## src/rtl/core_out_uart_tx.sv

```systemverilog
// Byte FIFO plus 8N1 serialiser for the core's character-output port.
// The core cannot be stalled, so excess bytes are dropped and flagged.
module core_out_uart_tx #(
    parameter int CLKS_PER_BIT = 16,
    parameter int FIFO_AW      = 4
) (
    input  logic               clock,
    input  logic               reset_n,
    input  logic               out_en,
    input  logic [7:0]         out_data,
    output logic               tx,
    output logic               busy,
    output logic               overflow,
    output logic [FIFO_AW:0]   fifo_count
);

    localparam int CW    = (CLKS_PER_BIT > 2) ? $clog2(CLKS_PER_BIT) : 1;
    localparam int CNTW  = FIFO_AW + 1;
    localparam int DEPTH = 1 << FIFO_AW;

    localparam logic [CW-1:0]      CNT_MAX = CW'(CLKS_PER_BIT - 1);
    localparam logic [CW-1:0]      CNT_ONE = CW'(1);
    localparam logic [CNTW-1:0]    FULL    = CNTW'(DEPTH);
    localparam logic [CNTW-1:0]    OCC_ONE = CNTW'(1);
    localparam logic [FIFO_AW-1:0] PTR_ONE = FIFO_AW'(1);

    typedef enum logic [1:0] {
        IDLE,
        START,
        DATA,
        STOP
    } state_t;

    state_t              state_q, state_d;
    logic [CW-1:0]       cnt_q, cnt_d;
    logic [2:0]          idx_q, idx_d;
    logic [7:0]          sh_q, sh_d;
    logic                tx_q, tx_d;
    logic                ovf_q, ovf_d;
    logic [FIFO_AW-1:0]  wptr_q, wptr_d;
    logic [FIFO_AW-1:0]  rptr_q, rptr_d;
    logic [CNTW-1:0]     count_q, count_d;
    logic [7:0]          mem_q [DEPTH];

    logic pop;
    logic push;
    logic last;
    logic full;

    assign last = (cnt_q == CNT_MAX);
    assign full = (count_q == FULL);

    always_comb begin
        state_d = state_q;
        cnt_d   = cnt_q;
        idx_d   = idx_q;
        sh_d    = sh_q;
        tx_d    = tx_q;
        pop     = 1'b0;
        unique case (state_q)
            IDLE: begin
                tx_d  = 1'b1;
                cnt_d = '0;
                if (count_q != '0) begin
                    pop     = 1'b1;
                    sh_d    = mem_q[rptr_q];
                    tx_d    = 1'b0;
                    state_d = START;
                end
            end
            START: begin
                cnt_d = last ? '0 : cnt_q + CNT_ONE;
                if (last) begin
                    tx_d    = sh_q[0];
                    idx_d   = 3'd0;
                    state_d = DATA;
                end
            end
            DATA: begin
                cnt_d = last ? '0 : cnt_q + CNT_ONE;
                if (last) begin
                    if (idx_q == 3'd7) begin
                        tx_d    = 1'b1;
                        state_d = STOP;
                    end else begin
                        sh_d  = {1'b0, sh_q[7:1]};
                        idx_d = idx_q + 3'd1;
                        tx_d  = sh_q[1];
                    end
                end
            end
            STOP: begin
                cnt_d = last ? '0 : cnt_q + CNT_ONE;
                if (last) begin
                    // Chain straight into the next frame with no idle gap.
                    if (count_q != '0) begin
                        pop     = 1'b1;
                        sh_d    = mem_q[rptr_q];
                        tx_d    = 1'b0;
                        state_d = START;
                    end else begin
                        state_d = IDLE;
                    end
                end
            end
            default: state_d = IDLE;
        endcase
    end

    // A pop on the same edge frees the slot that a push into a full FIFO needs.
    always_comb begin
        push    = out_en && (!full || pop);
        ovf_d   = ovf_q || (out_en && !push);
        wptr_d  = push ? wptr_q + PTR_ONE : wptr_q;
        rptr_d  = pop ? rptr_q + PTR_ONE : rptr_q;
        count_d = count_q;
        unique case ({push, pop})
            2'b10:   count_d = count_q + OCC_ONE;
            2'b01:   count_d = count_q - OCC_ONE;
            default: count_d = count_q;
        endcase
    end

    always_ff @(posedge clock or negedge reset_n) begin
        if (!reset_n) begin
            state_q <= IDLE;
            cnt_q   <= '0;
            idx_q   <= 3'd0;
            sh_q    <= 8'd0;
            tx_q    <= 1'b1;
            ovf_q   <= 1'b0;
            wptr_q  <= '0;
            rptr_q  <= '0;
            count_q <= '0;
        end else begin
            state_q <= state_d;
            cnt_q   <= cnt_d;
            idx_q   <= idx_d;
            sh_q    <= sh_d;
            tx_q    <= tx_d;
            ovf_q   <= ovf_d;
            wptr_q  <= wptr_d;
            rptr_q  <= rptr_d;
            count_q <= count_d;
        end
    end

    always_ff @(posedge clock) begin
        if (push) begin
            mem_q[wptr_q] <= out_data;
        end
    end

    assign tx         = tx_q;
    assign overflow   = ovf_q;
    assign fifo_count = count_q;
    assign busy       = (state_q != IDLE) || (count_q != '0);

endmodule

```

## config.mk

```make
export PLATFORM = ihp-sg13g2
export DESIGN_NAME = core_out_uart_tx
export DESIGN_NICKNAME = d
export VERILOG_FILES = /design/src/rtl/core_out_uart_tx.sv
export SDC_FILE = /design/constraint.sdc
export NUM_CORES = 1
export LEC_CHECK = 0
export ABC_AREA = 1
export BUFFER_PORTS_ARGS = -buffer_cell sg13g2_buf_2
export CORE_MARGIN = 22
export CORE_UTILIZATION = 60
export DETAILED_ROUTE_END_ITERATION = 8
export PLACE_DENSITY_LB_ADDON = 0.08
export SETUP_SLACK_MARGIN = 0.05
export SYNTH_ARGS = -nofsm -noshare
export SYNTH_HDL_FRONTEND = slang
export SYNTH_SLANG_ARGS = --single-unit
export TNS_END_PERCENT = 1
```

## constraint.sdc

```tcl
create_clock -name clock -period 1.8 [get_ports clock]
set_input_delay 0.09 -clock clock [delete_from_list [all_inputs] [get_ports clock]]
set_output_delay 0.09 -clock clock [all_outputs]
set_load 0.02 [all_outputs]
```

==> results of run 1 <==
-- power by group through the flow --
| stage | clock, mW | combinational, mW | sequential (mW) |
|---|---|---|---|
| 2_1_floorplan | 0 | 1.39 | 7.10 |
| 3_3_place_gp | 0 | 1.78 | 7.20 |
| 3_5_place_dp | 0 | 1.87 | 7.25 |
| 4_1_cts | 3.82 | 1.89 | 7.22 |
| 5_1_grt | 3.98 | 2.19 | 7.33 |
| 6_report | 3.79 | 1.95 | 7.23 |
-- worst min-delay path, cell delays in order --
cell and delay [ns]:
buf_2 0.06, inv_1 0.12, o21ai_1 0.09
-- cell usage in the layout, fill, tap and decap left out --
| master | count |
|---|---|
| a21o_1 | 1 |
| a21oi_1 | 37 |
| a221oi_1 | 3 |
| a22oi_1 | 18 |
| buf_1 | 72 |
| buf_16 | 16 |
| buf_2 | 33 |
| buf_8 | 37 |
| dfrbpq_1 | 159 |
| dfrbpq_2 | 1 |
| dlygate4sd3_1 | 6 |
| inv_1 | 46 |
| mux2_1 | 2 |
| nand2_1 | 181 |
| nand2_2 | 22 |
| nand2b_1 | 57 |
| nand3_1 | 84 |
| nand3b_1 | 2 |
| nand4_1 | 1 |
| nor2_1 | 24 |
| nor2_2 | 4 |
| nor2b_1 | 6 |
| nor2b_2 | 1 |
| nor3_1 | 4 |
| nor3_2 | 4 |
| o21ai_1 | 144 |
| tiehi | 128 |
| xnor2_1 | 5 |
| xor2_1 | 1 |
-- cell type report --
type / instances / share of cell area
tie cells: 128 / 0.0553
repair buffers: 115 / 0.0603
multi-input cells: 601 / 0.314
clock buffers: 49 / 0.0895
inverters: 46 / 0.0149
flip-flops and latches: 160 / 0.466
-- cell families after synthesis --
kind of cell,synth area share
and+or+nand+nor,0.235
AOI/OAI and AO/OA,0.137
DFF,0.567
buffers and inverters,0.0525
xor gates and xnor gates,0.00629
muxes,0.00262
other,0.000525
-- state kept, by name, indices dropped and copies added, names as in the netlist --
signal,cells
rptr_q,4
wptr_q,4
tx,1
state_q,2
fifo_count,5
sh_q,8
overflow,1
mem_q,128
cnt_q,4
idx_q,3
-- routing by layer --
metal / wire length (µm) / track usage / part of all wire
Metal2: 14200 / 0.242 / 0.53
Metal3: 11800 / 0.148 / 0.44
Metal4: 865 / 0.000693 / 0.032
Metal5: 14 / 0 / 0.00052
-- what timing repair did --
item | CTS | global route
hold buffers | 6 | 0
endpoints found under the setup margin | 0 | 82
endpoints found under the hold margin | 13 | 0
setup buffers | 0 | 2
resized for setup | 0 | 20
-- stage by stage --
stage               instance area [µm²]  instances  power (mW)  worst slack, ns  hold slack [ns]
global placement                  15100       1042        8.98            0.227            0.274
floorplan                         14800        983        8.48            0.474            0.187
finish                            16800       1099        13.0            0.138           0.0214
detailed placement                15100       1042        9.12            0.119            0.279
CTS                               16700       1097        12.9            0.104           0.0105
global route                      16800       1099        13.5          0.00273           0.0305
-- worst paths after layout --
| kind | start | endpoint |
|---|---|---|
| max in group asynchronous | reset_n | rptr_q[1] |
| min in group asynchronous | reset_n | cnt_q[1] |
| max reg2reg | cnt_q[0] | mem_q[10][6] |
| min reg2reg | cnt_q[0] | cnt_q[0] |
| min | out_data[0] | mem_q[8][0] |
| max | cnt_q[0] | mem_q[10][6] |
==> flow_summary.yaml, run 1 <==
worst_setup_path:
  worst-path-buf-inv: 1
  worstSetupPathType: "register to register"
  reg2reg_depth: 12
  cp_top_family: "simple AND/OR/NAND/NOR gates"
  worst_setup_path_start_kind: "register"
  critical_path.most_common_cell: "nand2_2"
  slowest_stage: "nor3_2"
  critPathMaxFanout: 8
  end_kind: "register"
  reg2reg_slack_ns: 0.14
  path_depth: 12
  cp_cell_sequence: "nand2_2 -> nor2b_2 -> nand2_2 -> nand2_2 -> nand2_2 -> nand3_1 -> nand2_2 -> nor3_2 -> nand2_2 -> buf_8 -> nand2_1 -> o21ai_1"
  cp_data_required_time_ns: 2.04
  cp_slowest_stage_delay_ns: 0.25
  cp.arrival_ns: 1.90
power:
  p_int_mw: 10.2
  clkPwrFrac: 0.292
  p_seq_frac: 0.557
  pwr-share-comb: 0.150
  p_sw_mw: 2.80
  sw_frac_of_total: 0.216
  power_leakage_nw: 466
  power.density_mw_per_mm2: 771
  peakVddDrop_v: 0.0116
sta:
  setup_viol_count_final: 0
  hold_viol: 0
  skew_ns: 0.00454
  worstMarginPinSlew_ns: 0.488
  finalCritPeriodShare: 0.924
  max_freq_ghz: 0.602
  tns_ns: 0
  relSlewSlack: 0.805
  drv_fanout: 1
  drv_slew: 0
  rsz0062_at_grt: "yes"
  layout_min_cycle_time_ns: 1.66
layout:
  regArea_mm2: 0.00784
  final_layout_size_suffix_gt1_frac: 0.107
  nets: 1112
  area_delta_synth_final_pct: 21.5
  antenna_cells: 0
  nFillCells: 933
  post-route-util: 0.752
  multiInputGateArea_mm2: 0.00527
logic_synthesis:
  synth_cell_type_count: 27
  syn_area_mm2: 0.0138
  ys_seq_area_frac: 0.567
  synth_flop_cell: "dfrbpq_1"
  synth_area_leader_cell: "dfrbpq_1"
  syn_avg_cell_area_um2: 16.2
  yosys.area.top_type_share: 0.567
  synth_area_leaders: "dfrbpq_1, nand2_1, o21ai_1"
  netlist_instances: 856
  synth_most_common_cell: "nand2_1"
  synth_top_cells_by_count: "nand2_1, dfrbpq_1, o21ai_1, nand3_1, nand2b_1"
  ys_ff_latch: 160
  synth_warnings: 1
floorplan:
  dieArea_mm2: 0.0384
  coreArea_mm2: 0.0224
  tap_cells: 0
  fp.dieW_um: 196
  rows: 39
  die_h_um: 196
  num_io_pins: 19
  initial_core_util: 0.619
grt:
  antenna_found_initial: 0
  grtUsageTotal: 0.0951
  grt_pass1_wl_mm: 42.4
  grt_pass1_vias: 6570
  grt_max_degree: 17
  overflow: 0
cts:
  htree_levels: 5
  clock_sinks: 160
  cts_made_buffers: 49
  clockBufferDepth: 3
  clock_latency_ns: 0.37
  clk_pin_slew_ns: 0.03
  cts_root_buf: "buf_8"
  cts_tree: "built"
detailed_routing:
  via_per_inst: 5.97
  drtPass1Iterations: 5
  drcViolationCount: 0
  wl_per_cell_um: 24.4
  drt_iter0_markers: 350
  routed_wl_mm: 26.8
  route.antenna.remaining_nets: 0
  vias: 6561
worst_hold_path:
  hold_path_class: "input port to register"
  holdPathStages: 3
place:
  port_buffers: 18
  hpwlAfterDp_mm: 20.2
  gp_congestion: 0.487
run:
  drv_cap: 0
status:
  violations: "max-fanout violations"
  status: "finished with violations"
Power figures use the tool's default switching activity.
==> inputs of run 2 (changes only) <==
RECOVER_POWER = 50   (was default)
==> flow_summary.yaml, run 2 (synthesis gave the netlist of run 1 again) <==
detailed_routing:
  route.antenna.remaining_nets: 0
  drt_iter0_markers: 332
  drcViolationCount: 0
  via_per_inst: 5.96
  wl_per_cell_um: 24.4
  routed-wl-metal4_um: 795
  vias: 6547
  wl_metal3_mm: 11.7
  routed_wl_mm: 26.8
  highest_layer: "Metal5"
  drtPass1Iterations: 4
  wl_metal2_mm: 14.2
power:
  p_seq_frac: 0.558
  pwr-share-comb: 0.149
  power.density_mw_per_mm2: 772
  power_leakage_nw: 466
  p_sw_mw: 2.78
  peakVddDrop_v: 0.0115
  clkPwrFrac: 0.293
  p_int_mw: 10.2
  sw_frac_of_total: 0.215
worst_setup_path:
  cp.arrival_ns: 1.91
  cp_data_required_time_ns: 2.04
  critPathMaxFanout: 8
  worst_setup_path_start_kind: "register"
  end_kind: "register"
  worstSetupPathType: "register to register"
grt:
  grt_pass1_vias: 6570
  grtUsageTotal: 0.0951
  overflow: 0
  antenna_found_initial: 0
  grt_max_degree: 17
  grt_pass1_wl_mm: 42.4
layout:
  largest_reg_flops: 128
  final_layout_size_suffix_gt1_frac: 0.0928
  nFillCells: 945
  regMostFlops: "mem_q"
  post-route-cell-area_mm2: 0.0168
  final_cell_mix: "nand2_1, dfrbpq_1, o21ai_1, tiehi, nand3_1"
  final_common_cell: "nand2_1"
  nets: 1112
  area_delta_synth_final_pct: 21.2
  antenna_cells: 0
floorplan:
  fp.dieW_um: 196
  dieArea_mm2: 0.0384
  coreArea_mm2: 0.0224
  num_io_pins: 19
  initial_core_util: 0.619
  tap_cells: 0
  rows: 39
  die_h_um: 196
place:
  placed_area_mm2: 0.0151
  place_ws_ns: 0.119
  gp_congestion: 0.487
  port_buffers: 18
  hpwlAfterDp_mm: 20.2
sta:
  tns_ns: 0
  layout_setup_ws_ns: 0.133
  hold_viol: 0
  layout_min_cycle_time_ns: 1.67
  worstMarginPinSlew_ns: 0.463
  skew_ns: 0.00565
  max_freq_ghz: 0.600
  rsz0062_at_grt: "yes"
  setup_viol_count_final: 0
  drv_slew: 0
  relSlewSlack: 0.816
  drv_fanout: 1
  finalCritPeriodShare: 0.926
cts:
  cts_made_buffers: 49
  cts_tree: "built"
  clk_pin_slew_ns: 0.03
  clock_latency_ns: 0.37
  cts_root_buf: "buf_8"
  htree_levels: 5
  clockBufferDepth: 3
  clock_sinks: 160
run:
  drv_cap: 0
status:
  violations: "max-fanout violations"
  status: "finished with violations"
worst_hold_path:
  hold_path_class: "input port to register"
## run 2: cell count changes in the layout (fill, tap and decap cells not counted)
cell     previous run  this run
nor2_1             24        25
nand2_1           181       186
nand2_2            22        17
buf_1              72        82
buf_2              33        23
nor2_2              4         3
## run 2: path summary, 6_finish.rpt
kind                        startpoint      endpoint  slack, ns  cells past startpoint
setup / recovery              cnt_q[0]  mem_q[10][6]       0.13                     12
hold reg to reg               cnt_q[0]      cnt_q[0]       0.27                      1
min in group asynchronous      reset_n      cnt_q[1]       0.39                      2
hold / removal             out_data[0]   mem_q[8][0]       0.02                      3
max in group asynchronous      reset_n     rptr_q[1]       0.87                      4
setup reg to reg              cnt_q[0]  mem_q[10][6]       0.13                     12
## run 2: worst max-delay path: stages (launching register included)
cell	delay, ns
dfrbpq_2	0.19
nand2_2	0.06
nor2b_2	0.08
nand2_2	0.12
nand2_2	0.09
nand2_1	0.06
nand3_1	0.07
nand2_2	0.16
nor3_2	0.25
nand2_2	0.23
buf_8	0.14
nand2_1	0.04
o21ai_1	0.05
## run 2: power by group through the flow
stage | combinational [mW] | clock [mW] | sequential [mW]
after floorplan | 1.39 | 0 | 7.10
after global placement | 1.78 | 0 | 7.20
after detailed placement | 1.87 | 0 | 7.25
after CTS | 1.89 | 3.82 | 7.22
after global routing | 2.17 | 3.98 | 7.33
final | 1.93 | 3.79 | 7.23
## run 2: layout make-up
type / count / area [µm²] / share of cell area
Clock buffer: 49 / 1500 / 0.0897
Sequential cell: 160 / 7840 / 0.467
Timing Repair Buffer: 115 / 996 / 0.0594
Inverter: 46 / 250 / 0.0149
Tie cell: 128 / 929 / 0.0554
Multi-Input combinational cell: 601 / 5250 / 0.313
## run 2: routing by layer
| metal | vias to the layer above | global-route usage |
|---|---|---|
| Metal1 | 3346 | - |
| Metal2 | 3041 | 0.242 |
| Metal3 | 155 | 0.148 |
| Metal4 | 5 | 0.000693 |
| Metal5 | - | 0 |
## run 2: metrics by stage
| step | util | instances | power [mW] | hold WS (ns) |
|---|---|---|---|---|
| finish | 0.750 | 1099 | 12.9 | 0.0224 |
| global route | 0.750 | 1099 | 13.5 | 0.0305 |
| CTS | 0.748 | 1097 | 12.9 | 0.0105 |
| detailed placement | 0.676 | 1042 | 9.12 | 0.279 |
| global placement | 0.676 | 1042 | 8.98 | 0.274 |
| floorplan | - | 983 | 8.48 | 0.187 |
## run 2: timing repair
| item | CTS | global route |
|---|---|---|
| endpoints found under the setup margin | 0 | 82 |
| hold endpoints to repair | 13 | 0 |
| setup buffers | 0 | 2 |
| hold buffers | 6 | 0 |
| gates resized for setup | 0 | 20 |
==> inputs of run 3 (changes only) <==
CORE_ASPECT_RATIO = 1.75   (was default)
clock period = 2.1 ns   (was 1.8 ns; I/O delays follow)
==> flow_summary.yaml, run 3 (synthesis gave the netlist of run 1 again) <==
worst_setup_path:
  critical_path.most_common_cell: "nand2_2"
  worstSetupPathType: "register to register"
  slowest_stage: "nor3_2"
  cp_slowest_stage_delay_ns: 0.20
  end_kind: "register"
  cp_data_required_time_ns: 2.32
  critPathMaxFanout: 7
  cp.arrival_ns: 2.03
  worst_setup_path_start_kind: "register"
  cp_cell_sequence: "nand2_1 -> nor2b_1 -> nand2_2 -> nand2_2 -> nand2_2 -> nand3_1 -> nand2_2 -> nor3_2 -> nand2_2 -> buf_1 -> o21ai_1"
  cp_top_family: "simple AND/OR/NAND/NOR gates"
  worst-path-buf-inv: 1
sta:
  max_freq_ghz: 0.554
  relSlewSlack: 0.852
  drv_fanout: 1
  skew_ns: 0.00914
  layout_setup_ws_ns: 0.296
  hold_viol: 0
  layout_min_cycle_time_ns: 1.80
  tns_ns: 0
  setup_viol_count_final: 0
  rsz0062_at_grt: "no"
  drv_slew: 0
  finalCritPeriodShare: 0.859
  worstMarginPinSlew_ns: 0.371
floorplan:
  dieArea_mm2: 0.0389
  tap_cells: 0
  num_io_pins: 19
  rows: 52
  coreArea_mm2: 0.0225
  fp.dieW_um: 159
  die_h_um: 245
  initial_core_util: 0.616
detailed_routing:
  route.antenna.remaining_nets: 0
  vias: 6691
  routed_wl_mm: 27.0
  via_per_inst: 6.12
  drt_iter0_markers: 434
  drtPass1Iterations: 5
  drcViolationCount: 0
  wl_per_cell_um: 24.7
grt:
  grt_pass1_wl_mm: 42.6
  grt_pass1_vias: 6365
  overflow: 0
  antenna_found_initial: 0
  grtUsageTotal: 0.0942
  grt_max_degree: 17
power:
  p_sw_mw: 2.30
  clkPwrFrac: 0.295
  sw_frac_of_total: 0.210
  p_seq_frac: 0.564
  pwr-share-comb: 0.141
  p_int_mw: 8.68
  power_leakage_nw: 466
  peakVddDrop_v: 0.00604
  power.density_mw_per_mm2: 661
status:
  violations: "max-fanout violations"
  status: "finished with violations"
cts:
  cts_made_buffers: 49
  cts_tree: "built"
  cts.repair.resized: 0
  cts_root_buf: "buf_8"
  clockBufferDepth: 3
  clock_sinks: 160
  clock_latency_ns: 0.37
  clk_pin_slew_ns: 0.03
  post_cts.repair.setup_buffers: 0
  htree_levels: 5
run:
  drv_cap: 0
layout:
  regMostFlops: "mem_q"
  largest_reg_flops: 128
  nets: 1107
  post-route-cell-area_mm2: 0.0166
  final_layout_size_suffix_gt1_frac: 0.0695
  final_common_cell: "nand2_1"
  antenna_cells: 0
  area_delta_synth_final_pct: 20.1
  final_cell_mix: "nand2_1, dfrbpq_1, o21ai_1, tiehi, buf_1"
place:
  port_buffers: 18
  placed_area_mm2: 0.0151
  hpwlAfterDp_mm: 20.5
  place_ws_ns: 0.365
  gp_congestion: 0.495
worst_hold_path:
  hold_path_class: "input port to register"
[run 3: cell count changes in the layout (fill, tap and decap cells not counted)]
| cell | delta |
|---|---|
| dfrbpq_1 | +1 |
| buf_8 | -4 |
| nor2_2 | -3 |
| buf_1 | +11 |
| dfrbpq_2 | -1 |
| nand2_1 | +4 |
| buf_2 | -13 |
| nor2_1 | +3 |
| nand2_2 | -4 |
| dlygate4sd3_1 | +1 |
| nor2b_1 | +1 |
| nor2b_2 | -1 |
[run 3: what timing repair did]
| item | CTS | global route |
|---|---|---|
| hold buffers | 7 | 0 |
| endpoints found under the hold margin | 19 | 0 |
| endpoints found under the setup margin | 0 | 0 |
[run 3: path summary, 6_finish.rpt]
check                            start       endpoint  slack (ns)  depth (start not counted)
max                           cnt_q[0]   mem_q[15][1]        0.30                         11
min                        out_data[0]    mem_q[7][0]        0.06                          3
max reg2reg                   cnt_q[0]   mem_q[15][1]        0.30                         11
min reg2reg                   cnt_q[0]       cnt_q[0]        0.28                          1
max in group asynchronous      reset_n        sh_q[2]        1.10                          4
min in group asynchronous      reset_n  fifo_count[1]        0.43                          2
[run 3: layout make-up]
cell class,count,area (µm²)
multi-input cells,601,5220
inverters,46,250
flip-flops and latches,160,7840
tie cells,128,929
repair buffers,110,880
fillers,1022,5830
clock buffers,49,1500
[run 3: power by group through the flow]
stage	logic [mW]	clock network (mW)	registers, mW
detailed placement	1.53	0	6.22
global route	1.76	3.41	6.27
finish	1.55	3.24	6.19
global placement	1.45	0	6.20
floorplan	1.19	0	6.08
CTS	1.57	3.26	6.20
[run 3: routing by layer]
metal   routed length (µm)  GRT usage  vias up
Metal1                   -          -     3336
Metal4                1820    0.00613        4
Metal3                9430      0.114      276
Metal2               15800      0.278     3075
Metal5                   9          0        -
[run 3: through the flow]
step / power, mW / util / std cells / hold slack (ns)
after floorplan: 7.27 / - / 983 / 0.202
after global placement: 7.65 / 0.671 / 1038 / 0.269
after detailed placement: 7.76 / 0.671 / 1038 / 0.277
after CTS: 11.0 / 0.743 / 1094 / 0.0706
after global routing: 11.4 / 0.740 / 1094 / 0.0637
final: 11.0 / 0.740 / 1094 / 0.0571
[run 3: tightest hold or removal path: cells and delay by family]
family | cells | cell delay (ns)
AO/OA/AOI/OAI | 1 | 0.09
buffers and inverters | 2 | 0.19
